===== src/rtl/display_scanner.sv =====
// Time-multiplexed scan controller for a multi-digit 7-segment display.
// Holds a shadow copy of the value and lights one digit per refresh period.
module display_scanner #(
   parameter int NUM_DIGITS  = 4,
   parameter int REFRESH_DIV = 100000,
   parameter int BLANK_ZEROS = 1,
   localparam int DPW        = (NUM_DIGITS > 1) ? $clog2(NUM_DIGITS) : 1
) (
   input  logic                    clk,
   input  logic                    rst_n,
   input  logic                    load,
   input  logic [4*NUM_DIGITS-1:0] digitsIn,
   input  logic                    negIn,
   input  logic                    dpEn,
   input  logic [DPW-1:0]          dpPos,
   output logic [3:0]              digit,
   output logic                    decPointFlag,
   output logic [NUM_DIGITS-1:0]   anode,
   output logic                    signDropped
);

   localparam int DIVW = (REFRESH_DIV > 1) ? $clog2(REFRESH_DIV) : 1;
   localparam logic [DIVW-1:0] DIV_LAST = DIVW'(REFRESH_DIV - 1);
   localparam logic [DPW-1:0]  IDX_LAST = DPW'(NUM_DIGITS - 1);
   localparam logic [3:0]      CODE_MINUS = 4'hA;
   localparam logic [3:0]      CODE_BLANK = 4'hF;

   logic [DIVW-1:0]         div_cnt;
   logic [DPW-1:0]          idx;
   logic                    tick;

   logic [4*NUM_DIGITS-1:0] val_q;
   logic                    neg_q;
   logic                    dp_en_q;
   logic [DPW-1:0]          dp_pos_q;
   logic                    load_q;

   logic [DPW-1:0]          msd;
   logic [DPW-1:0]          top;
   logic [DPW:0]            top_p1;
   logic                    value_nz;
   logic [3:0]              top_nib;
   logic                    sign_blocked;
   logic                    drop_sign;
   logic [3:0]              nib;
   logic [3:0]              nib_code;
   logic [3:0]              code;
   logic                    dp_here;
   logic [NUM_DIGITS-1:0]   one_hot;
   logic [NUM_DIGITS-1:0]   anode_next;

   assign tick = (div_cnt == DIV_LAST);

   // load is a single-cycle strobe with no back-pressure: every cycle it is high,
   // the inputs are taken into the shadow at that rising edge.
   always_ff @(posedge clk or negedge rst_n) begin
      if (!rst_n) begin
         val_q    <= '0;
         neg_q    <= 1'b0;
         dp_en_q  <= 1'b0;
         dp_pos_q <= '0;
         load_q   <= 1'b0;
      end else begin
         load_q <= load;
         if (load) begin
            val_q    <= digitsIn;
            neg_q    <= negIn;
            dp_en_q  <= dpEn && (int'(dpPos) < NUM_DIGITS);
            dp_pos_q <= dpPos;
         end
      end
   end

   always_comb begin
      msd      = '0;
      nib      = 4'h0;
      value_nz = |val_q;
      top_nib  = val_q[4*(NUM_DIGITS-1) +: 4];
      for (int i = 0; i < NUM_DIGITS; i++) begin
         if (val_q[4*i +: 4] != 4'h0) msd = DPW'(i);
         if (DPW'(i) == idx) nib = val_q[4*i +: 4];
      end

      top    = (dp_en_q && (dp_pos_q > msd)) ? dp_pos_q : msd;
      top_p1 = {1'b0, top} + 1'b1;

      // With blanking the sign sits just above the top digit; without it the
      // sign can only borrow the most significant position when that is zero.
      if (BLANK_ZEROS != 0) sign_blocked = (top == IDX_LAST);
      else                  sign_blocked = (top_nib != 4'h0);
      drop_sign = neg_q && value_nz && sign_blocked;

      nib_code = (nib > 4'd9) ? CODE_BLANK : nib;
      code     = CODE_BLANK;
      if (BLANK_ZEROS == 0) begin
         if ((idx == IDX_LAST) && neg_q && value_nz && (top_nib == 4'h0)) code = CODE_MINUS;
         else                                                             code = nib_code;
      end else if (idx <= top) begin
         code = nib_code;
      end else if (neg_q && value_nz && ({1'b0, idx} == top_p1)) begin
         code = CODE_MINUS;
      end

      dp_here    = dp_en_q && (dp_pos_q == idx);
      one_hot    = NUM_DIGITS'(1) << idx;
      anode_next = ~one_hot;
   end

   always_ff @(posedge clk or negedge rst_n) begin
      if (!rst_n) begin
         div_cnt      <= '0;
         idx          <= '0;
         digit        <= CODE_BLANK;
         decPointFlag <= 1'b0;
         anode        <= '1;
      end else if (tick) begin
         div_cnt      <= '0;
         digit        <= code;
         decPointFlag <= dp_here;
         anode        <= anode_next;
         idx          <= (idx == IDX_LAST) ? '0 : idx + 1'b1;
      end else begin
         div_cnt <= div_cnt + 1'b1;
      end
   end

   // Evaluated the cycle after a capture so it reflects the freshly loaded shadow.
   always_ff @(posedge clk or negedge rst_n) begin
      if (!rst_n) signDropped <= 1'b0;
      else if (load_q) signDropped <= drop_sign;
   end

endmodule

===== config.mk =====
export PLATFORM = asap7
export DESIGN_NAME = display_scanner
export DESIGN_NICKNAME = d
export VERILOG_FILES = /design/src/rtl/display_scanner.sv
export SDC_FILE = /design/constraint.sdc
export NUM_CORES = 1
export LEC_CHECK = 0
export ABC_AREA = 1
export BUFFER_PORTS_ARGS = -buffer_cell BUFx4_ASAP7_75t_R
export CAP_MARGIN = 20
export CORE_AREA = 1 1 10.5 10.7
export CORNER = TC
export DETAILED_ROUTE_END_ITERATION = 8
export DIE_AREA = 0 0 11.5 11.7
export SETUP_SLACK_MARGIN = 20.0
export SYNTH_ARGS = -nofsm -noshare
export SYNTH_HDL_FRONTEND = slang
export SYNTH_SLANG_ARGS = --single-unit

===== constraint.sdc =====
# times in ps, capacitances in fF
create_clock -name clk -period 740 [get_ports clk]
set_clock_uncertainty 10 [all_clocks]
set_input_delay 148 -clock clk [delete_from_list [all_inputs] [get_ports clk]]
set_output_delay 148 -clock clk [all_outputs]
set_load 1 [all_outputs]

# Word-level counts from Yosys, hierarchy flattened

Cells that the tools add are included.

Bits in registers: 50
Bits of input ports: 23
Output and inout port bits: 10
Word-level logic and storage cells: 50

Add/subtract/negate cells: 3
$lt $le $gt $ge: 3
Eq/ne operators: 8
Shift operators: 1
Muxes and demuxes: 13
Bitwise operators: 1
Reduce and logical (&&, ||, !) cells: 10

Operator list:

| cell                  | number |
|---|---|
| $mux 4                | 6 |
| $add 17x1->17 const B | 1 |
| $eq 17x17->1 const B  | 1 |
| $mux 17               | 1 |
| $reduce_or 16->1      | 1 |
| $reduce_bool 4->1     | 3 |
| $mux 2                | 4 |
| $logic_and 1x1->1     | 5 |
| $eq 2x2->1 const A    | 2 |
| $eq 2x2->1 const B    | 2 |
| $gt 4x4->1 const B    | 1 |
| $not 4->4             | 1 |
| $shl 1x2->4 const A   | 1 |
| $add 2x1->3 const B   | 1 |
| $eq 2x3->1            | 1 |
| $mux 3                | 1 |
| $add 2x1->2 const B   | 1 |
| $eq 1x2->1 const A    | 1 |
| $eq 2x2->1            | 1 |
| $gt 2x2->1            | 1 |
| $le 2x2->1            | 1 |
| $logic_not 2->1       | 1 |
| $mux 1                | 1 |

# Longest topological paths before layout

Gate-level depths: netlist (run 1).

Depth after elaboration: 12
Depth in mapped cells: 9

# Least setup slack after synthesis (run 1)

Ideal clock, no wire load.

Path kind: reg-to-reg
Start point: reg div_cnt[0]
End point: reg div_cnt[12]
Setup time: 18.9 ps
Arrival: 246.4 ps
Required time: 711.1 ps
Setup slack: 464.7 ps
Stages on the path, launching flop included: 10
Path buffers: 0
Clock period less this slack: 275.3 ps
Cells stage by stage: DFFASRHQNx1 -> NOR2x2 -> NAND2x2 -> NOR2x2 -> AND3x4 -> NAND2x2 -> INVx4 -> NAND2x2 -> NOR2x1 -> XOR2x2

Word-level cells in the longest chain between the ends: 2
Elaborated cells between the ends (all ways): 3
Classes of those cells: add/sub: 1; eq/ne: 1; mux: 1

RTL lines:

| what                                                 | line    | text |
|---|---|---|
| start, declared                                      | 28      | `logic [DIVW-1:0] div_cnt;` |
| start signal, assigned                               | 123     | `div_cnt <= div_cnt + 1'b1;` |
| $add 17x1->17 / $eq 17x17->1 (equally long branches) | 123, 52 |  |
| $mux 17 *                                            | 116     | `end else if (tick) begin` |

Mark *: on every way between the ends. The rest lies on a longest branch, timed or not.
A chain may end at the register's enable or synchronous reset.

# Final worst setup path (run 1)

Start point: reg idx[1]
End point: reg digit[2]

Word-level cells in the longest chain between the ends: 8
Elaborated cells between the ends (all ways): 15
Classes of those cells: order compare: 2; eq/ne: 4; mux: 7; reduce/logical: 2

RTL lines:

| what                   | line | text |
|---|---|---|
| start, declared        | 29   | `logic [DPW-1:0] idx;` |
| start signal, assigned | 121  | `idx <= (idx == IDX_LAST) ? '0 : idx + 1'b1;` |
| $logic_not 2->1        | 81   | `if (DPW'(i) == idx) nib = val_q[4*i +: 4];` |
| $mux 4 (4 in a row)    | 81   |  |
| $gt 4x4->1             | 93   | `nib_code = (nib > 4'd9) ? CODE_BLANK : nib;` |
| $mux 4                 | 93   |  |
| $mux 4 *               | 98   | `end else if (idx <= top) begin` |
| end signal, assigned   | 118  | `digit <= code;` |
| end, declared          | 16   | `output logic [3:0] digit,` |

Marks and branches as above.

==> run_results.csv, run 1 <==
group,metric,value,unit
run_status,status,"finished clean",
clocking,cts_root_buffer,"BUFx2",
finish,nets,371,
clocking,cts_hold_buffers,0,
finish,fin_cells,419,
global_route,first_global_vias,2310,
logic_synthesis,synth_cells,267,
placed_design,dp_hpwl,498,µm
clocking,clock_latency,58,ps
timing,finalCriticalPeriod,333,ps
die,initial_core_util,44.2,%
timing,setup-tns-final,0,ps
drt,avgViaCountPerCell,5.87,
logic_synthesis,ys_seq_elements,50,
placed_design,dp.cells,411,
drt,dr.first_iter.drc_count,65,
power,p_leak,32.6,nW
clocking,cts_tree,"built",
die,dieHeight,11.7,µm
drt,wl,651,µm
placed_design,gp_congestion,0.540,
finish,final_core_util,52.7,%
drt,drt-pass1-iter-count,3,
setup_path,critPathMaxFanout,12,
finish,final_cell_mix,"50 x DFFASRHQNx1, 50 x TIEHIx1, 35 x NOR2x1",
timing,fmax,3000,MHz
clocking,clock_path_buffers,2,
logic_synthesis,syn_area_per_cell,0.148,µm²
power,power.density,2550,nW/µm²
worst_hold_path,hold_depth,1,
logic_synthesis,syn_area,39.5,µm²
drt,postRouteAntennaNets,0,
global_route,grt-ovfl-total,0,
setup_path,r2r-end,"digit[2]",
die,core-area,89.3,µm²
setup_path,start_kind,"flop",
timing,tightest_slew,126,ps
setup_path,required,771,ps
setup_path,cp-end-kind,"flop",
clocking,h-tree-depth,2,
logic_synthesis,yosys-top-cells-area,"DFFASRHQNx1 48%, NOR2x1 7.8%, AOI21x1 5.9%, AO21x1 5.5%, XOR2x2 4.5%",
setup_path,r2r_start,"idx[1]",
die,io_pins,33,
run,max_cap_viol_count,0,
global_route,grt_max_degree,51,
clocking,numCtsBuffers,5,
drt,wl_per_cell,1.55,µm
setup_path,r2r_cells,7,
clocking,cts_resized,0,
die,fp.dieW,11.5,µm
finish,syn_to_final_growth,19.2,%
drt,vias,2459,
timing,finalHoldViolations,0,
timing,period_share,45.1,%
clocking,postCtsSetupBuffers,0,
global_route,grt_use_total,6.31,%
finish,drive_gt1_share,22.9,%
placed_design,port_buffers,32,
logic_synthesis,synth_area_leader_cell,"DFFASRHQNx1",
timing,setup_viol,0,
timing,slew_violations,0,
die,dieArea,135,µm²
logic_synthesis,yosys_warnings,1,
timing,slew_headroom,60.6,%
power,vdd_ir_drop_max,0.000949,V
worst_hold_path,min_path_type,"flop to flop",
die,rows,35,
worst_hold_path,min_to,"anode[1]",
clocking,clock_sinks,50,
setup_path,path_class,"flop to flop",
setup_path,reg2reg_slack,407,ps
timing,rsz0062_at_grt,"no",
logic_synthesis,synth.distinct_cells,32,
drt,drc_errors,0,
logic_synthesis,synth_top_area_share,48.0,%
global_route,grt_pass1_wl,1110,µm
finish,diodes,0,
clocking,clkTransAtPathRegs,47,ps
worst_hold_path,min-delay-start,"anode[1]",
logic_synthesis,ys_seq_area_share,48.0,%
setup_path,arrival,365,ps
[where the power goes]
part           switching [W]  internal [W]
logic              0.0000105    0.00000839
clock network      0.0000267     0.0000142
registers         0.00000406     0.0000561
[cells in the mapped netlist, drive strengths merged]
library cell	instances
AND2	9
AND3	10
AND4	7
AND5	3
AO21	25
AOI21	20
AOI22	2
BUF	7
DFFASRHQN	50
INV	34
NAND2	24
NAND3	3
NOR2	38
NOR3	2
OA21	4
OA211	1
OAI21	8
OAI22	1
OR2	3
OR3	2
OR4	2
TIEHI	1
XOR2	11
[worst max path at each step]
| stage | slack [ps] | endpoint | cells past startpoint | from |
|---|---|---|---|---|
| after global placement | 419 | digit[0] | 7 | idx[1] |
| after CTS | 406 | digit[2] | 7 | idx[1] |
| final | 407 | digit[2] | 7 | idx[1] |
| after global routing | 391 | digit[0] | 7 | idx[1] |
| after detailed placement | 412 | digit[0] | 7 | idx[1] |
| after floorplan | 465 | div_cnt[12] | 9 | div_cnt[0] |
[worst max-delay path: stages, from the launching register on]
cell and delay, ps:
DFFASRHQNx1 116, INVx1 55, OR3x1 43, AOI21x1 19, OAI21x1 17, NAND2x1 22, OAI21x1 19, AOI21x1 14
[state kept, by name (all words and copies together) (netlist names)]
signal / count
div_cnt: 17
val_q: 16
anode: 4
digit: 4
dp_pos_q: 2
idx: 2
decPointFlag: 1
dp_en_q: 1
load_q: 1
neg_q: 1
signDropped: 1
[stage by stage]
stage | worst slack [ps] | power (W) | hold slack (ps) | instance area [µm²]
4_1_cts | 406 | 0.000121 | 45.5 | 47.1
2_1_floorplan | 465 | 0.0000747 | 44.2 | 41.6
3_5_place_dp | 412 | 0.0000812 | 46.0 | 46.3
5_1_grt | 391 | 0.000125 | 47.4 | 47.1
3_3_place_gp | 419 | 0.0000812 | 46.1 | 46.3
6_report | 407 | 0.000120 | 44.3 | 47.1
[cell families after synthesis]
kind of cell	Yosys count	share of synthesized area [%]
buffers and inverters	41	5.47
and+or+nand+nor	103	25.7
xor gates and xnor gates	11	4.47
DFF	50	48.0
other	1	0.111
AOI/OAI and AO/OA	61	16.2
[cell type report]
cell class / count / area (µm²)
Clock buffer: 6 / 0.569
Clock inverter: 2 / 0.190
Fill cell: 521 / 42.2
Inverter: 34 / 1.55
Multi-Input combinational cell: 175 / 18.3
Sequential cell: 50 / 19.0
Tap cell: 70 / 2.04
Tie cell: 50 / 2.19
Timing Repair Buffer: 32 / 3.27
[metal layers]
metal | global-route usage (%) | wire length (µm) | up-vias
M4 | 2.03 | 45 | 17
M5 | 1.77 | 19 | 0
M3 | 11.1 | 283 | 101
M7 | 0 | 0 | -
M1 | - | - | 979
M6 | 0 | 0 | 0
M2 | 16.4 | 302 | 1362
(Power assumes the default switching activity.)
==> run 2: changes to the inputs <==
==> constraint.sdc (replaced) <==
# times in ps, capacitances in fF
create_clock -name clk -period 345 [get_ports clk]
set_clock_uncertainty 10 [all_clocks]
set_input_delay 69 -clock clk [delete_from_list [all_inputs] [get_ports clk]]
set_output_delay 69 -clock clk [all_outputs]
set_load 1 [all_outputs]
==> run_results.csv, run 2 (same netlist as run 1, synthesis figures left out) <==
group,metric,value,unit
drt,wl_per_cell,1.53,µm
finish,final_cell_mix,"50 x DFFASRHQNx1, 50 x TIEHIx1, 35 x NOR2x1",
clocking,numCtsBuffers,5,
timing,setup_viol,0,
finish,largest_register_ffs,17,
setup_path,path_delay_family,"simple AND/OR/NAND/NOR gates",
die,io_pins,33,
timing,finalCriticalPeriod,302,ps
finish,final_area,47.5,µm²
setup_path,slowest_stage,"DFFASRHQNx1",
finish,syn_to_final_growth,20.3,%
setup_path,cp_slowest_stage_delay,99,ps
global_route,grt_use_total,6.38,%
setup_path,required,376,ps
die,core-area,89.3,µm²
global_route,grtUsagem4,1.82,%
setup_path,path_class,"flop to flop",
global_route,grt.busiest_layer,"M2",
power,p_clk_share,35.4,%
drt,avgViaCountPerCell,5.90,
clocking,clkTransAtPathRegs,45,ps
setup_path,path_buf_inv,0,
placed_design,dp_hpwl,495,µm
global_route,grt_max_degree,51,
run_status,status,"finished clean",
finish,drive_gt1_share,23.8,%
timing,tightest_slew,127,ps
global_route,grt-ovfl-total,0,
clocking,postCtsSetupBuffers,0,
finish,fin_cells,423,
power,power.internal,0.000177,W
setup_path,critPathMaxFanout,9,
worst_hold_path,min_path_type,"input port to asynchronous set/reset pin",
run,max_cap_viol_count,0,
die,initial_core_util,44.2,%
finish,regMostFlops,"div_cnt",
power,swShare,32.8,%
finish,nets,375,
clocking,h-tree-depth,2,
power,p_leak,33.5,nW
setup_path,arrival,332,ps
clocking,cts_root_buffer,"BUFx2",
timing,rsz0062_at_grt,"no",
die,fp.dieW,11.5,µm
clocking,clock_path_buffers,2,
setup_path,path_cells,"NOR2x1 > AND2x2 > AOI21x1 > OAI21x1 > NAND2x1 > OAI21x1 > AOI21x1",
timing,hold_ws,14.2,ps
drt,vias,2494,
global_route,first_global_vias,2329,
global_route,grt_pass1_wl,1120,µm
finish,diodes,0,
drt,drt-pass1-iter-count,3,
setup_path,cp-end-kind,"flop",
power,power.density,5530,nW/µm²
drt,drc_errors,0,
die,rows,35,
timing,finalHoldViolations,0,
finish,final_core_util,53.2,%
drt,dr.first_iter.drc_count,75,
finish,top_regs,"div_cnt x17, val_q x16",
die,dieArea,135,µm²
timing,fmax,3310,MHz
global_route,use_m2,16.7,%
clocking,cts_resized,0,
power,vdd_ir_drop_max,0.00150,V
clocking,clock_latency,58,ps
placed_design,port_buffers,32,
drt,wl,649,µm
timing,slew_violations,0,
timing,period_share,87.5,%
clocking,cts_tree,"built",
global_route,use_m3,11.2,%
power,comb_power_share,15.4,%
timing,setup-tns-final,0,ps
placed_design,placed_area,46.7,µm²
clocking,cts_hold_buffers,0,
drt,postRouteAntennaNets,0,
power,p_switching,0.0000860,W
power,p_seq_share,49.1,%
setup_path,start_kind,"flop",
placed_design,gp_congestion,0.540,
timing,slew_headroom,60.3,%
clocking,clock_sinks,50,
placed_design,dp.cells,415,
die,dieHeight,11.7,µm
[run 2: cell count changes in the layout (fill, tap and decap cells not counted), sizes merged]
| cell | before | now |
|---|---|---|
| INV | 36 | 35 |
| BUF | 38 | 43 |
[run 2: worst paths after layout]
path	startpoint	end	slack (ps)	cells past startpoint
min in group clk	dpEn	dp_en_q	18	2
min	rst_n	val_q[15]	14	1
max reg2reg	idx[0]	digit[0]	43	7
min reg2reg	anode[1]	anode[1]	44	1
max in group asynchronous	rst_n	anode[0]	240	1
max	idx[0]	digit[0]	43	7
[run 2: through the flow]
stage	total power, W	setup slack [ps]
final	0.000263	43.1
after global routing	0.000272	25.7
after CTS	0.000265	42.3
after detailed placement	0.000174	48.8
after global placement	0.000174	52.8
after floorplan	0.000160	69.7
[run 2: layer usage]
| layer | wire length [µm] | vias to the layer above |
|---|---|---|
| M4 | 42 | 20 |
| M3 | 288 | 92 |
| M5 | 18 | 0 |
| M1 | - | 987 |
| M6 | 0 | 0 |
| M7 | 0 | - |
| M2 | 299 | 1395 |
[run 2: layout make-up]
type / count / area (µm²)
timing repair buffer: 36 / 3.62
tap: 70 / 2.04
clock inverter: 1 / 0.0875
multi-input combinational: 175 / 18.3
inverter: 34 / 1.55
clock buffer: 7 / 0.744
sequential: 50 / 19.0
fill: 510 / 41.8
tie: 50 / 2.19
[run 2: power groups by stage]
stage	Combinational (W)	Sequential (W)	Clock, W
floorplan	0.0000283	0.000132	0
global placement	0.0000403	0.000134	0
detailed placement	0.0000406	0.000133	0
CTS	0.0000407	0.000129	0.0000950
global route	0.0000432	0.000130	0.0000997
finish	0.0000405	0.000129	0.0000931
[run 2: worst register-to-register path, stage by stage (launching register included)]
cell,delay [ps]
DFFASRHQNx1,99
NOR2x1,51
AND2x2,35
AOI21x1,18
OAI21x1,17
NAND2x1,22
OAI21x1,19
AOI21x1,14
==> run 3: changes to the inputs <==
--- a/config.mk
+++ b/config.mk
@@ -8,10 +8,10 @@
 export ABC_AREA = 1
 export BUFFER_PORTS_ARGS = -buffer_cell BUFx4_ASAP7_75t_R
 export CAP_MARGIN = 20
-export CORE_AREA = 1 1 10.5 10.7
+export CORE_AREA = 1 1 13.7 13.9
 export CORNER = TC
 export DETAILED_ROUTE_END_ITERATION = 8
-export DIE_AREA = 0 0 11.5 11.7
+export DIE_AREA = 0 0 14.7 14.9
 export SETUP_SLACK_MARGIN = 20.0
 export SYNTH_ARGS = -nofsm -noshare
 export SYNTH_HDL_FRONTEND = slang
==> run_results.csv, run 3 (same netlist as run 1, synthesis figures left out) <==
group,metric,value,unit
clocking,cts_root_buffer,"BUFx4",
global_route,grt_max_degree,51,
drt,vias,2493,
setup_path,cp_slowest_stage_delay,77,ps
clocking,postCtsSetupBuffers,0,
die,rows,47,
die,fp.dieW,14.7,µm
setup_path,start_kind,"flop",
timing,slew_headroom,53.5,%
timing,finalCriticalPeriod,292,ps
setup_path,path_delay_family,"simple AND/OR/NAND/NOR gates",
finish,top_regs,"div_cnt x17, val_q x16",
placed_design,gp_congestion,0.520,
timing,tightest_slew,149,ps
run,max_cap_viol_count,0,
timing,setup_viol,0,
placed_design,port_buffers,32,
setup_path,r2r_cells,9,
setup_path,critPathMaxFanout,6,
drt,wl,689,µm
finish,filler_cell_count,752,
clocking,numCtsBuffers,5,
worst_hold_path,min_path_type,"input port to asynchronous set/reset pin",
power,p_leak,33.8,nW
timing,fmax,3420,MHz
timing,finalHoldViolations,0,
finish,final_core_util,30.1,%
placed_design,dp_hpwl,536,µm
clocking,h-tree-depth,2,
drt,postRouteAntennaNets,0,
die,dieArea,219,µm²
drt,drc_errors,0,
global_route,grt_pass1_wl,1130,µm
finish,nets,375,
finish,drive_gt1_share,23.8,%
clocking,clock_path_buffers,2,
setup_path,reg2reg_slack,53,ps
finish,fin_cells,447,
global_route,grt_use_total,4.00,%
setup_path,startpoint,"div_cnt[0]",
drt,drt-pass1-iter-count,3,
setup_path,path_class,"flop to flop",
finish,diodes,0,
setup_path,r2r_start,"div_cnt[0]",
setup_path,cp-end-kind,"flop",
setup_path,required,378,ps
clocking,clock_sinks,50,
clocking,clkTransAtPathRegs,28,ps
die,dieHeight,14.9,µm
finish,regMostFlops,"div_cnt",
setup_path,r2r-end,"div_cnt[12]",
timing,hold_ws,13.4,ps
power,power.density,5680,nW/µm²
clocking,cts_hold_buffers,0,
setup_path,path_cells,"NOR2x2 > NAND2x2 > NOR2x2 > AND3x4 > NAND2x2 > INVx4 > NAND2x2 > NOR2x1 > XOR2x2",
timing,rsz0062_at_grt,"no",
clocking,cts_tree,"built",
timing,slew_violations,0,
global_route,grt-ovfl-total,0,
drt,avgViaCountPerCell,5.58,
setup_path,cp_common_cell,"NAND2x2",
drt,wl_per_cell,1.54,µm
finish,syn_to_final_growth,22.4,%
clocking,cts_resized,0,
drt,m3WireLength,334,µm
die,initial_core_util,24.6,%
die,io_pins,33,
global_route,first_global_vias,2330,
drt,wl_m4,46,µm
drt,wirelength_m2,291,µm
clocking,clock_latency,59,ps
drt,dr.first_iter.drc_count,39,
placed_design,dp.cells,439,
setup_path,slowest_stage,"DFFASRHQNx1",
setup_path,arrival,325,ps
run_status,status,"finished clean",
setup_path,path_buf_inv,1,
power,vdd_ir_drop_max,0.00190,V
finish,final_cell_mix,"50 x DFFASRHQNx1, 50 x TIEHIx1, 37 x BUFx4",
timing,period_share,84.8,%
finish,largest_register_ffs,17,
timing,setup-tns-final,0,ps
die,core-area,160,µm²
==> run 3: changes by cell type in the layout (fill, tap and decap cells not counted) <==
cell and delta:
BUFx2 -4, INVx4 -1, BUFx4 +5
==> run 3: per-stage QoR <==
step                      setup WS [ps]  cell area, µm²  power [W]
after floorplan                    69.7            41.6   0.000160
after global placement             57.6            47.4   0.000174
after detailed placement           52.2            47.4   0.000174
after CTS                          52.9            48.3   0.000277
after global routing               40.2            48.3   0.000285
final                              52.6            48.3   0.000274
==> run 3: metal layers <==
layer	share of wire (%)	track usage, %	vias up
M1	-	-	987
M2	42	9.35	1403
M3	48	7.54	81
M4	6.7	1.71	22
M5	2.5	1.02	0
M6	0	0	0
M7	0	0	-
==> run 3: report_power, final <==
part           switching [W]  internal (W)  total [W]
Combinational      0.0000224     0.0000180  0.0000404
Clock              0.0000535     0.0000510   0.000104
Sequential        0.00000841      0.000121   0.000130
Total              0.0000844      0.000190   0.000274
==> run 3: cell type report <==
cell class,count,area (µm²),area share (%)
Clock buffer,8,0.962,1.99
Inverter,34,1.55,3.20
Multi-Input combinational cell,175,18.3,37.9
Sequential cell,50,19.0,39.2
Tap cell,94,2.74,5.67
Tie cell,50,2.19,4.52
Timing Repair Buffer,36,3.62,7.48
==> run 3: worst max-delay path by stage <==
stage | end | slack, ps | cells after the start
global route | digit[0] | 40 | 7
global placement | digit[0] | 58 | 7
CTS | div_cnt[12] | 53 | 9
finish | div_cnt[12] | 53 | 9
detailed placement | digit[0] | 52 | 7
floorplan | div_cnt[12] | 70 | 9
